`src/rtl/irq_seq_pkg.sv`:
```
// Shared types and constants for the interrupt priority sequencer.
package irq_seq_pkg;

  typedef enum logic [1:0] {IDLE, REQ, CLEAR} irq_seq_state_e;

  localparam int unsigned DefaultPrioW = 2;

  // Smallest id width able to number num_irq lines (at least one bit).
  function automatic int unsigned min_id_w(input int unsigned num_irq);
    return (num_irq > 1) ? $clog2(num_irq) : 1;
  endfunction

endpackage

```
`src/rtl/irq_prio_tree.sv`:
```
// Combinational max-priority finder; on equal priority the lowest index wins.
module irq_prio_tree #(
  parameter int unsigned NUM_IRQ = 32,
  parameter int unsigned PRIO_W  = 2,
  parameter int unsigned ID_W    = 5
) (
  input  logic [NUM_IRQ-1:0]        cand_i,
  input  logic [NUM_IRQ*PRIO_W-1:0] prio_i,
  output logic                      valid_o,
  output logic [ID_W-1:0]           id_o,
  output logic [PRIO_W-1:0]         prio_o
);

  localparam int unsigned Lvls   = $clog2(NUM_IRQ);
  localparam int unsigned Leaves = 2 ** Lvls;
  localparam int unsigned PadW   = Leaves * PRIO_W;

  logic [Leaves-1:0] cand_pad;
  logic [PadW-1:0]   prio_pad;
  logic [Leaves-1:0] node_v;
  logic [PRIO_W-1:0] node_p  [Leaves];
  logic [ID_W-1:0]   node_id [Leaves];

  assign cand_pad = Leaves'(cand_i);
  assign prio_pad = PadW'(prio_i);

  // Pairwise reduction in place: each level halves the live nodes. Node n
  // reads 2n/2n+1, which are never overwritten before being read.
  always_comb begin
    for (int k = 0; k < Leaves; k++) begin
      node_v[k]  = cand_pad[k];
      node_p[k]  = prio_pad[k*PRIO_W +: PRIO_W];
      node_id[k] = ID_W'(k);
    end
    for (int l = 0; l < Lvls; l++) begin
      for (int n = 0; n < (Leaves >> (l + 1)); n++) begin
        if (node_v[2*n+1] && (!node_v[2*n] || (node_p[2*n+1] > node_p[2*n]))) begin
          node_v[n]  = 1'b1;
          node_p[n]  = node_p[2*n+1];
          node_id[n] = node_id[2*n+1];
        end else begin
          node_v[n]  = node_v[2*n] | node_v[2*n+1];
          node_p[n]  = node_p[2*n];
          node_id[n] = node_id[2*n];
        end
      end
    end
  end

  assign valid_o = node_v[0];
  assign id_o    = node_id[0];
  assign prio_o  = node_p[0];

endmodule

```
`src/rtl/irq_priority_sequencer.sv`:
```
// Picks the highest-priority pending line, presents it to the core over a
// req/ack handshake and pulses a clear back to the pending register file.
module irq_priority_sequencer
  import irq_seq_pkg::*;
#(
  parameter int unsigned NUM_IRQ     = 32,
  parameter int unsigned PRIO_W      = DefaultPrioW,
  parameter int unsigned ID_W        = min_id_w(NUM_IRQ),
  parameter bit          ENA_SEC_IRQ = 1'b1
) (
  input  logic                      clk_i,
  input  logic                      rst_i,
  input  logic                      enable_i,
  input  logic [NUM_IRQ-1:0]        pending_i,
  input  logic [NUM_IRQ-1:0]        mask_i,
  input  logic [NUM_IRQ*PRIO_W-1:0] prio_i,
  input  logic [NUM_IRQ-1:0]        sec_mask_i,
  output logic                      core_irq_req_o,
  output logic [ID_W-1:0]           core_irq_id_o,
  output logic                      core_irq_sec_o,
  input  logic                      core_irq_ack_i,
  input  logic [ID_W-1:0]           core_irq_id_i,
  output logic                      clr_valid_o,
  output logic [ID_W-1:0]           clr_id_o,
  output logic                      id_err_o,
  output logic                      busy_o
);

  irq_seq_state_e    state_q;
  logic              req_q, sec_q, clr_valid_q, id_err_q;
  logic [ID_W-1:0]   id_q, clr_id_q;

  logic [NUM_IRQ-1:0] cand;
  logic               win_valid;
  logic [ID_W-1:0]    win_id;
  logic [PRIO_W-1:0]  win_prio_unused;
  logic               win_sec;

  assign cand = enable_i ? (pending_i & mask_i) : '0;

  irq_prio_tree #(
    .NUM_IRQ (NUM_IRQ),
    .PRIO_W  (PRIO_W),
    .ID_W    (ID_W)
  ) u_tree (
    .cand_i  (cand),
    .prio_i  (prio_i),
    .valid_o (win_valid),
    .id_o    (win_id),
    .prio_o  (win_prio_unused)
  );

  always_comb begin
    win_sec = 1'b0;
    for (int k = 0; k < NUM_IRQ; k++) begin
      if (win_id == ID_W'(k)) win_sec = sec_mask_i[k];
    end
  end

  always_ff @(posedge clk_i) begin
    if (rst_i) begin
      state_q     <= IDLE;
      req_q       <= 1'b0;
      id_q        <= '0;
      sec_q       <= 1'b0;
      clr_valid_q <= 1'b0;
      clr_id_q    <= '0;
      id_err_q    <= 1'b0;
    end else begin
      clr_valid_q <= 1'b0;
      id_err_q    <= 1'b0;
      unique case (state_q)
        IDLE: begin
          if (win_valid) begin
            state_q <= REQ;
            req_q   <= 1'b1;
            id_q    <= win_id;
            sec_q   <= win_sec;
          end
        end
        // Held id/sec never change here; only the ack moves us on.
        REQ: begin
          if (core_irq_ack_i) begin
            state_q     <= CLEAR;
            req_q       <= 1'b0;
            clr_valid_q <= 1'b1;
            clr_id_q    <= core_irq_id_i;
            id_err_q    <= (core_irq_id_i != id_q);
          end
        end
        CLEAR:   state_q <= IDLE;
        default: state_q <= IDLE;
      endcase
    end
  end

  assign core_irq_req_o = req_q;
  assign core_irq_id_o  = id_q;
  assign core_irq_sec_o = ENA_SEC_IRQ ? sec_q : 1'b0;
  assign clr_valid_o    = clr_valid_q;
  assign clr_id_o       = clr_id_q;
  assign id_err_o       = id_err_q;
  assign busy_o         = (state_q != IDLE);

endmodule

```
`config.mk`:
```
export PLATFORM = asap7
export DESIGN_NAME = irq_priority_sequencer
export DESIGN_NICKNAME = d
export VERILOG_FILES = /design/src/rtl/irq_seq_pkg.sv /design/src/rtl/irq_prio_tree.sv /design/src/rtl/irq_priority_sequencer.sv
export SDC_FILE = /design/constraint.sdc
export NUM_CORES = 1
export LEC_CHECK = 0
export BUFFER_PORTS_ARGS = -buffer_cell BUFx2_ASAP7_75t_R
export CAP_MARGIN = 10
export CORE_AREA = 1 1 12.2 15.2
export CORNER = TC
export CTS_CLUSTER_DIAMETER = 50
export DETAILED_ROUTE_END_ITERATION = 7
export DIE_AREA = 0 0 13.2 16.2
export PLACE_DENSITY = 0.89
export REMOVE_ABC_BUFFERS = 1
export SYNTH_ARGS = -nofsm -noshare
export SYNTH_HDL_FRONTEND = slang
export SYNTH_HIERARCHICAL = 1
export SYNTH_MINIMUM_KEEP_SIZE = 0
export SYNTH_SLANG_ARGS = --single-unit
```
`constraint.sdc`:
```
# times in ps, capacitances in fF
create_clock -name clk_i -period 600 [get_ports clk_i]
set_input_delay 60 -clock clk_i [delete_from_list [all_inputs] [get_ports clk_i]]
set_output_delay 60 -clock clk_i [all_outputs]
set_load 1 [all_outputs]
```
==> summary.md, run 1 <==
| Metric | Value |
|---|---|
| Run status | finished with violations |
| Failing checks | negative setup slack |
| Routed Antenna Nets | 0 |
| Final design instance area without fill | about 110 sq um |
| Critical path type | in -> reg |
| WL/cell | ~1.7 um |
| Later-pin clock latency in the skew report | 51 ps |
| Pwr/cell area | between 3000 and 4000 nW/um^2 |
| Slack of the worst reg-to-reg path | 363 ps |
| Pre-CTS WS | -98.4 ps |
| Slew HR | 0.797 |
| Max Buffers Root-to-Sink | 2 |
| Remaining Overflow, GRT | 0 |
| RSZ-0062 raised after global routing | yes |
| Fin crit period | approximately 630 ps |
| Die X | 13.2 um |
| Area Overhead vs Synth | 44.5% |
| Setup ws final | -28.7 ps |
| Pleak | between 0.09 and 0.1 uW |
| CTS tree | built |
| Synthesized area | ~75 sq um |
| Port bufs | between 150 and 200 |
| Ports | 184 |
| Critical hold path startpoint | rst_i |
| Final Wtd Congestion | 0.579 |
| Initial core utilization | 0.479 |
| GRT Total Usage | 0.115 |
| Top sig layer | M5 |
| Clk slew on worst S/H paths | between 15 and 20 ps |
| Vias/cell | between 6 and 7 |
| M4 WL | between 150 and 200 um |
| Routed via count | 8166 |
| Die ar. | roughly 210 sq um |
| Worst-margin pin slew | between 60 and 70 ps |
| Hpwl dp | approximately 1800 um |
| Crit Path Max Fanout | 6 |
| Count of final hold-check violations | 0 |
| Vias in the first global route | between 8000 and 9000 |
| Fraction of layout cells with a size suffix above 1 | 0.575 |
| Hold depth | 2 |
| Max VDD drop | ~0.0047 V |
| End of the worst hold path | core_irq_req_o$_SDFFE_PP0P_ |
| Max Fclk | 1590 MHz |
| Hold Path Class | in -> reg |
| Area after DPL | approximately 100 sq um |
| Antenna Cells | 0 |
| Maximum capacitance violations | 0 |
| DR pass1 iterations | 4 |
| WL M2 | roughly 630 um |
| M3 WL post-DR | 1150 um |
| Synth Instances | 741 |
| CTS root buf | BUFx4 |
| R2r startpoint | state_q[0]$_SDFFE_PP0P_ |
| H-tree depth | 1 |
| Worst Path Arrival | about 680 ps |
| Critical path capture point type | register |
| CTS buffer count | 3 |
| Reg2Reg Depth | 6 |
| Slew Viols, Final | 0 |
| Largest net degree at the start of global routing | 14 |
| First-pass GRT wire length | approximately 3400 um |
| Clock sink total | 16 |
| Die span in y | approximately 16 um |
| Final WL | a little over 2000 um |
| Synth warnings | 33 |
| CORE AREA | roughly 160 sq um |
| Syn_area_per_cell | slightly above 0.1 sq um |
| Crit path launch type | input pin |
| Dpl cells | 1182 |
| Final cell count without fillers | 1196 |
| Fin Setup TNS | -28.7 ps |
| Row count | 52 |
| Setup Skew | between 1.5 and 2 ps |
| Final setup violation count | 1 |
| WP data required | approximately 650 ps |
| Tcrit/Tclk final | 1.05 |
| Tot Pwr | roughly 430 uW |
| Final nets | between 1000 and 1500 |
| Residual DRC | 0 |
| Cts-stage hold buffer count | 0 |
| Initial DRC count | roughly 130 |
| Critical R2R Capture | core_irq_sec_o$_SDFFE_PP0P_ |
power breakdown:
part / internal, uW / leakage [uW] / switching, uW / total [uW]
Combinational: 199 / 0.0959 / 165 / 364
Sequential: 38.4 / 0.00361 / 3.45 / 41.8
Clock: 12.1 / 0.000495 / 10.2 / 22.3
Total: 249 / 0.100 / 179 / 428
area by class of cell:
cell class,instances,area (sq um)
fill,723,48.2
sequential,16,4.67
timing repair buffer,370,30.8
clock buffer,4,0.423
inverter,118,5.31
multi-input combinational,584,63.8
tap,104,3.03
state kept, by name, summed over array words and instances, names as in the netlist:
signal          flops
core_irq_req_o      1
state_q             2
clr_valid_o         1
core_irq_id_o       5
clr_id_o            5
core_irq_sec_o      1
id_err_o            1
metrics by stage:
step                hold WS [ps]   util
floorplan                   57.2      -
global route                29.5  0.692
CTS                         29.4  0.686
global placement            70.1  0.672
finish                      28.7  0.692
detailed placement          71.1  0.672
critical path: stages:
cell and delay [ps]:
BUFx12f 15, BUFx12f 18, AND3x4 27, AND2x4 19
OA31x2 25, OR3x2 41, AO221x1 40, AND2x2 27
OA22x2 26, OA22x2 24, OA211x2 37, OA21x2 27
OR4x1 32, OA31x2 43, AND2x2 29, AO21x1 21
AO32x1 30, OA211x2 32, OA21x2 24, OR3x1 26
AO21x1 20, AO22x2 25
worst max-delay path by stage:
stage | depth (start not counted) | slack (ps) | from | endpoint
after floorplan | 20 | -75 | mask_i[11] | core_irq_sec_o$_SDFFE_PP0P_
after global placement | 23 | -91 | enable_i | core_irq_sec_o$_SDFFE_PP0P_
after detailed placement | 22 | -98 | enable_i | core_irq_sec_o$_SDFFE_PP0P_
after CTS | 22 | -24 | enable_i | core_irq_sec_o$_SDFFE_PP0P_
after global routing | 22 | -38 | enable_i | core_irq_sec_o$_SDFFE_PP0P_
final | 22 | -29 | enable_i | core_irq_sec_o$_SDFFE_PP0P_
repair_timing:
item / CTS / global route
cloned: 3 / 0
gates resized for setup: 35 / 13
setup buffers: 4 / 3
pin swaps: 13 / 8
endpoints found under the setup margin: 1 / 1
routing by layer:
metal / global-route usage / vias up
M5: 0.0283 / 0
M4: 0.0296 / 106
M3: 0.280 / 492
M1: - / 3380
M6: 0 / 0
M7: 0 / -
M2: 0.208 / 4188
cell usage in the layout, fill, tap and decap left out, drive strengths merged, types with 10 or more instances in the layout:
cell type	n
AO21	67
OR3	35
OR4	12
AOI21	11
MAJ	16
AO221	13
DFFHQN	16
OA21	50
OR2	24
AO22	15
NAND2	60
NOR2	40
OAI21	17
AND3	46
AND2	50
OA211	47
AO32	10
BUF	374
INV	118
Power figures use the tool's default switching activity.
==> run 2: changes to the inputs <==
--- a/config.mk
+++ b/config.mk
@@ -6,14 +6,15 @@
 export NUM_CORES = 1
 export LEC_CHECK = 0
 export BUFFER_PORTS_ARGS = -buffer_cell BUFx2_ASAP7_75t_R
-export CAP_MARGIN = 10
-export CORE_AREA = 1 1 12.2 15.2
+export CAP_MARGIN = 15
+export CORE_AREA = 1 1 11.7 14.5
 export CORNER = TC
 export CTS_CLUSTER_DIAMETER = 50
 export DETAILED_ROUTE_END_ITERATION = 7
-export DIE_AREA = 0 0 13.2 16.2
-export PLACE_DENSITY = 0.89
+export DIE_AREA = 0 0 12.7 15.5
+export PLACE_DENSITY = 0.93
 export REMOVE_ABC_BUFFERS = 1
+export SLEW_MARGIN = 10
 export SYNTH_ARGS = -nofsm -noshare
 export SYNTH_HDL_FRONTEND = slang
 export SYNTH_HIERARCHICAL = 1
==> constraint.sdc (replaced) <==
# times in ps, capacitances in fF
create_clock -name clk_i -period 720 [get_ports clk_i]
set_input_delay 72 -clock clk_i [delete_from_list [all_inputs] [get_ports clk_i]]
set_output_delay 72 -clock clk_i [all_outputs]
set_load 1 [all_outputs]
==> run 2 against run 1 <==
Effect of this change: the run now ends clean; via count fell by 8.5%; die area shrank 7.9%; clock skew up 0.27 ps; critical endpoint unchanged; worst hold slack gained 13 ps; critical path depth unchanged; register-to-register slack better by 120 ps; setup slack gained 79 ps; core utilization decreased by 3.5 points; first-iteration DRC count increased by 30%.
==> summary.md, run 2 (synthesis gave the netlist of run 1 again) <==
| Metric | Value |
|---|---|
| Pre-CTS WS | between 5 and 6 ps |
| Vias/cell | between 7 and 8 |
| Crit path largest cell delay | 46 ps |
| CP max stage cell | AND3x1 |
| Initial core utilization | 0.531 |
| Remaining Overflow, GRT | 0 |
| Final nets | 1112 |
| Cts-stage hold buffer count | 0 |
| Later-pin clock latency in the skew report | 50 ps |
| Tcrit/Tclk final | 0.930 |
| Area Overhead vs Synth | 23.7% |
| Critical path type | in -> reg |
| Count of final hold-check violations | 0 |
| Die ar. | approximately 200 sq um |
| First-pass GRT wire length | roughly 3000 um |
| Max Fclk | approximately 1500 MHz |
| Die X | 12.7 um |
| Fill cells | around 730 |
| DR pass1 iterations | 4 |
| Max Buffers Root-to-Sink | 2 |
| CTS resizes | 0 |
| Critical path capture point type | register |
| Pwr/cell area | approximately 3300 nW/um^2 |
| Setup ws final | about 50 ps |
| Final setup violation count | 0 |
| Final design instance area without fill | a little over 90 sq um |
| Port bufs | ~180 |
| Max VDD drop | approximately 0.0027 V |
| Residual DRC | 0 |
| Slew HR | 0.782 |
| Die span in y | approximately 16 um |
| Final WL | between 1500 and 2000 um |
| WL/cell | between 1.5 and 2 um |
| Critical R2R Capture | core_irq_sec_o$_SDFFE_PP0P_ |
| Worst setup path end | core_irq_sec_o$_SDFFE_PP0P_ |
| R2r startpoint | state_q[0]$_SDFFE_PP0P_ |
| Hold Path Class | in -> reg |
| RSZ-0062 raised after global routing | no |
| Commonest non-fill, non-tap cell in the layout | BUFx2 |
| Worst-margin pin slew | between 60 and 70 ps |
| H-tree depth | 1 |
| Crit Path Max Fanout | 19 |
| Cell chain of the critical path | BUFx2 > BUFx6f > AND3x1 > INVx1 > OA21x2 > OR3x2 > AO221x1 > AND4x1 > OA22x2 > OA22x2 > OA211x2 > OA21x2 > OR4x1 > OA31x2 > NAND2x1 > INVx1 > AO32x1 > AO32x1 > OA21x2 > OR3x1 > AO21x1 > AO22x2 |
| Pleak | 0.0769 uW |
| Fin Setup TNS | 0 ps |
| CTS root buf | BUFx4 |
| Clock sink total | 16 |
| Maximum capacitance violations | 0 |
| Slew Viols, Final | 0 |
| Routed via count | between 7000 and 8000 |
| Routed Antenna Nets | 0 |
| Most used cell, CP | OA21x2 |
| Layout Utilization | 0.657 |
| Ports | between 150 and 200 |
| Post-CTS setup buffer count | 0 |
| Crit path launch type | input pin |
| Final Wtd Congestion | 0.555 |
| Setup Skew | between 2 and 2.5 ps |
| GRT Total Usage | 0.108 |
| Vias in the first global route | between 7000 and 8000 |
| Area of the multi-input gates | approximately 63 sq um |
| Worst Path Arrival | slightly above 700 ps |
| Antenna Cells | 0 |
| Tot Pwr | roughly 300 uW |
| CTS buffer count | 3 |
| Hpwl dp | 1620 um |
| Area after DPL | around 92 sq um |
| Slack of the worst reg-to-reg path | ~480 ps |
| Reg2Reg Depth | 6 |
| CTS tree | built |
| Row count | 49 |
| Most frequent cells in the layout | BUFx2, INVx1, AO21x1, NAND2x1, OA21x2 |
| WP data required | 766 ps |
| Fraction of layout cells with a size suffix above 1 | 0.478 |
| Crit path launch | enable_i |
| Register area | between 4 and 5 sq um |
| CORE AREA | approximately 140 sq um |
| Initial DRC count | roughly 170 |
| Fin crit period | ~670 ps |
| Clk slew on worst S/H paths | approximately 18 ps |
| Largest net degree at the start of global routing | 20 |
| Run status | complete, no violations |
==> run 2: worst min-delay path by stage <==
stage / from / endpoint / slack (ps) / depth (start not counted)
floorplan: core_irq_req_o$_SDFFE_PP0P_ / core_irq_req_o$_SDFFE_PP0P_ / 68 / 2
global placement: core_irq_req_o$_SDFFE_PP0P_ / core_irq_req_o$_SDFFE_PP0P_ / 70 / 2
detailed placement: core_irq_req_o$_SDFFE_PP0P_ / core_irq_req_o$_SDFFE_PP0P_ / 71 / 2
CTS: rst_i / core_irq_req_o$_SDFFE_PP0P_ / 41 / 2
global route: rst_i / core_irq_req_o$_SDFFE_PP0P_ / 41 / 2
finish: rst_i / core_irq_req_o$_SDFFE_PP0P_ / 41 / 2
==> run 2: metrics by stage <==
stage	hold slack, ps	std cells
5_1_grt	40.8	1039
6_report	41.4	1039
4_1_cts	41.3	1039
3_3_place_gp	70.1	1036
2_1_floorplan	67.9	718
3_5_place_dp	70.7	1036
==> run 2: per-layer routing <==
| metal | track usage | routed length (um) | vias up | part of all wire |
|---|---|---|---|---|
| M5 | 0.0389 | 114 | 0 | 0.063 |
| M6 | 0 | 0 | 0 | 0 |
| M3 | 0.246 | 952 | 415 | 0.53 |
| M7 | 0 | 0 | - | 0 |
| M4 | 0.0289 | 172 | 111 | 0.095 |
| M1 | - | - | 3079 | - |
| M2 | 0.201 | 562 | 3866 | 0.31 |
==> run 2: worst max-delay path, delay by kind of cell <==
kind                   cells  cell delay [ps]
buffers and inverters      4               75
AO/OA/AOI/OAI             12              360
AND/OR/NAND/NOR            6              199
==> run 2: final cells by class <==
class,instances,area share
multi-input combinational,584,0.677
clock buffer,3,0.00331
sequential,16,0.0504
tap,98,0.0309
inverter,118,0.0564
timing repair buffer,220,0.182
==> run 2: power by group <==
group          switching (uW)  internal, uW
sequential               2.82          32.0
combinational             125           126
clock                    7.90          7.56
==> run 3: changes to the inputs <==
--- a/config.mk
+++ b/config.mk
@@ -12,7 +12,7 @@
 export CTS_CLUSTER_DIAMETER = 50
 export DETAILED_ROUTE_END_ITERATION = 7
 export DIE_AREA = 0 0 12.7 15.5
-export PLACE_DENSITY = 0.93
+export PLACE_DENSITY = 0.83
 export REMOVE_ABC_BUFFERS = 1
 export SLEW_MARGIN = 10
 export SYNTH_ARGS = -nofsm -noshare
==> run 3 against run 2 <==
Effect of this change: combinational power hardly changed; total power rose by 1.9%; die area unchanged; sequential share of layout area about the same; critical path type unchanged; largest power group unchanged.
==> summary.md, run 3 (synthesis gave the netlist of run 1 again) <==
| Metric | Value |
|---|---|
| Run status | complete, no violations |
| Count of final hold-check violations | 0 |
| Antenna Cells | 0 |
| Final Wtd Congestion | between 0.5 and 0.6 |
| Vias in the first global route | around 7200 |
| WL M2 | just under 600 um |
| Most frequent cells in the layout | BUFx2, INVx1, AO21x1, NAND2x1, OA21x2 |
| CORE AREA | about 140 sq um |
| Clock sink total | 16 |
| Routed Antenna Nets | 0 |
| Fin crit period | ~660 ps |
| RSZ-0062 raised after global routing | no |
| M4 WL | about 180 um |
| Critical path type | in -> reg |
| Crit Path Max Fanout | 21 |
| Cts-stage hold buffer count | 0 |
| Residual DRC | 0 |
| Vias/cell | a little over 7 |
| Max Fclk | about 1500 MHz |
| Die X | ~13 um |
| Initial DRC count | roughly 110 |
| Final nets | approximately 1100 |
| Fill cells | ~800 |
| GRT Total Usage | 0.106 |
| Routed via count | about 7400 |
| Fraction of layout cells with a size suffix above 1 | 0.480 |
| Setup Skew | 2.09 ps |
| M3 WL post-DR | 885 um |
| Row count | 49 |
| Final setup violation count | 0 |
| Hpwl dp | roughly 1600 um |
| Later-pin clock latency in the skew report | 50 ps |
| WL/cell | roughly 1.7 um |
| Fin Setup TNS | 0 ps |
| Pwr/cell area | about 3300 nW/um^2 |
| Worst-margin pin slew | 71.8 ps |
| Worst Path Arrival | between 700 and 800 ps |
| Tcrit/Tclk final | 0.920 |
| Maximum capacitance violations | 0 |
| H-tree depth | 1 |
| Critical path capture point type | register |
| DR pass1 iterations | 4 |
| First-pass GRT wire length | 2940 um |
| Clk slew on worst S/H paths | 20 ps |
| WP data required | between 700 and 800 ps |
| Slew Viols, Final | 0 |
| Die ar. | ~200 sq um |
| CTS root buf | BUFx4 |
| Final WL | 1760 um |
| Crit path launch type | input pin |
| Slew HR | 0.776 |
| Max Buffers Root-to-Sink | 2 |
| CTS resizes | 0 |
| Ports | 184 |
| Pleak | slightly below 0.08 uW |
| Die span in y | between 15 and 20 um |
| CTS tree | built |
| Max VDD drop | 0.00269 V |
| Commonest non-fill, non-tap cell in the layout | BUFx2 |
| Largest net degree at the start of global routing | 22 |
| Port bufs | about 180 |
| Hold Path Class | in -> reg |
| Final cell count without fillers | approximately 1000 |
| Area Overhead vs Synth | 24.1% |
| CTS buffer count | 3 |
| Remaining Overflow, GRT | 0 |
| Dpl cells | 1038 |
| Post-CTS setup buffer count | 0 |
| Initial core utilization | 0.531 |
==> run 3: path summary, 6_finish.rpt <==
path / cells past startpoint / start / slack, ps / to
worst max-delay path: 22 / enable_i / 58 / core_irq_sec_o$_SDFFE_PP0P_
worst min register to register: 2 / core_irq_req_o$_SDFFE_PP0P_ / 71 / core_irq_req_o$_SDFFE_PP0P_
worst min-delay path: 2 / rst_i / 41 / core_irq_req_o$_SDFFE_PP0P_
worst max register to register: 6 / state_q[0]$_SDFFE_PP0P_ / 480 / core_irq_sec_o$_SDFFE_PP0P_
==> run 3: worst max-delay path, cell delays in order <==
cell	delay [ps]
BUFx2	18
BUFx6f	26
AND3x1	43
INVx1	16
OA21x2	26
OR3x2	39
AO221x1	40
AND4x1	24
OA22x2	30
OA22x2	24
OA211x2	38
OA21x2	27
OR4x1	32
OA31x2	43
NAND2x1	32
INVx1	16
AO32x1	32
AO32x1	30
OA21x2	24
OR3x1	26
AO21x1	21
AO22x2	26
==> run 3: final cells by class <==
type | instances | area, sq um | area share
clock buffer | 4 | 0.423 | 0.00456
multi-input combinational | 584 | 62.6 | 0.675
tap | 98 | 2.86 | 0.0308
timing repair buffer | 222 | 17.0 | 0.183
sequential | 16 | 4.67 | 0.0503
inverter | 118 | 5.22 | 0.0563
==> run 3: metal layers <==
layer  GRT usage  share of wire  up-vias
M1             -              -     3084
M2         0.208           0.33     3823
M3         0.229           0.50      421
M4        0.0313           0.10      107
M5        0.0412          0.068        0
M6             0              0        0
M7             0              0        -
==> run 3: through the flow <==
step	hold WS [ps]	power, uW	instance area, sq um	util	setup WS, ps
floorplan	67.9	230	72.5	-	32.5
global placement	70.0	286	92.3	0.656	13.2
detailed placement	70.6	289	92.3	0.656	7.61
CTS	40.9	307	92.8	0.659	59.5
global route	41.5	320	92.8	0.659	34.1
finish	40.6	308	92.8	0.659	57.7
==> run 3: where the power goes <==
group	leakage, uW	internal [uW]	total, uW	switching [uW]
logic	0.0732	129	254	125
clock network	0.000495	10.1	18.9	8.86
registers	0.00361	31.9	34.8	2.85
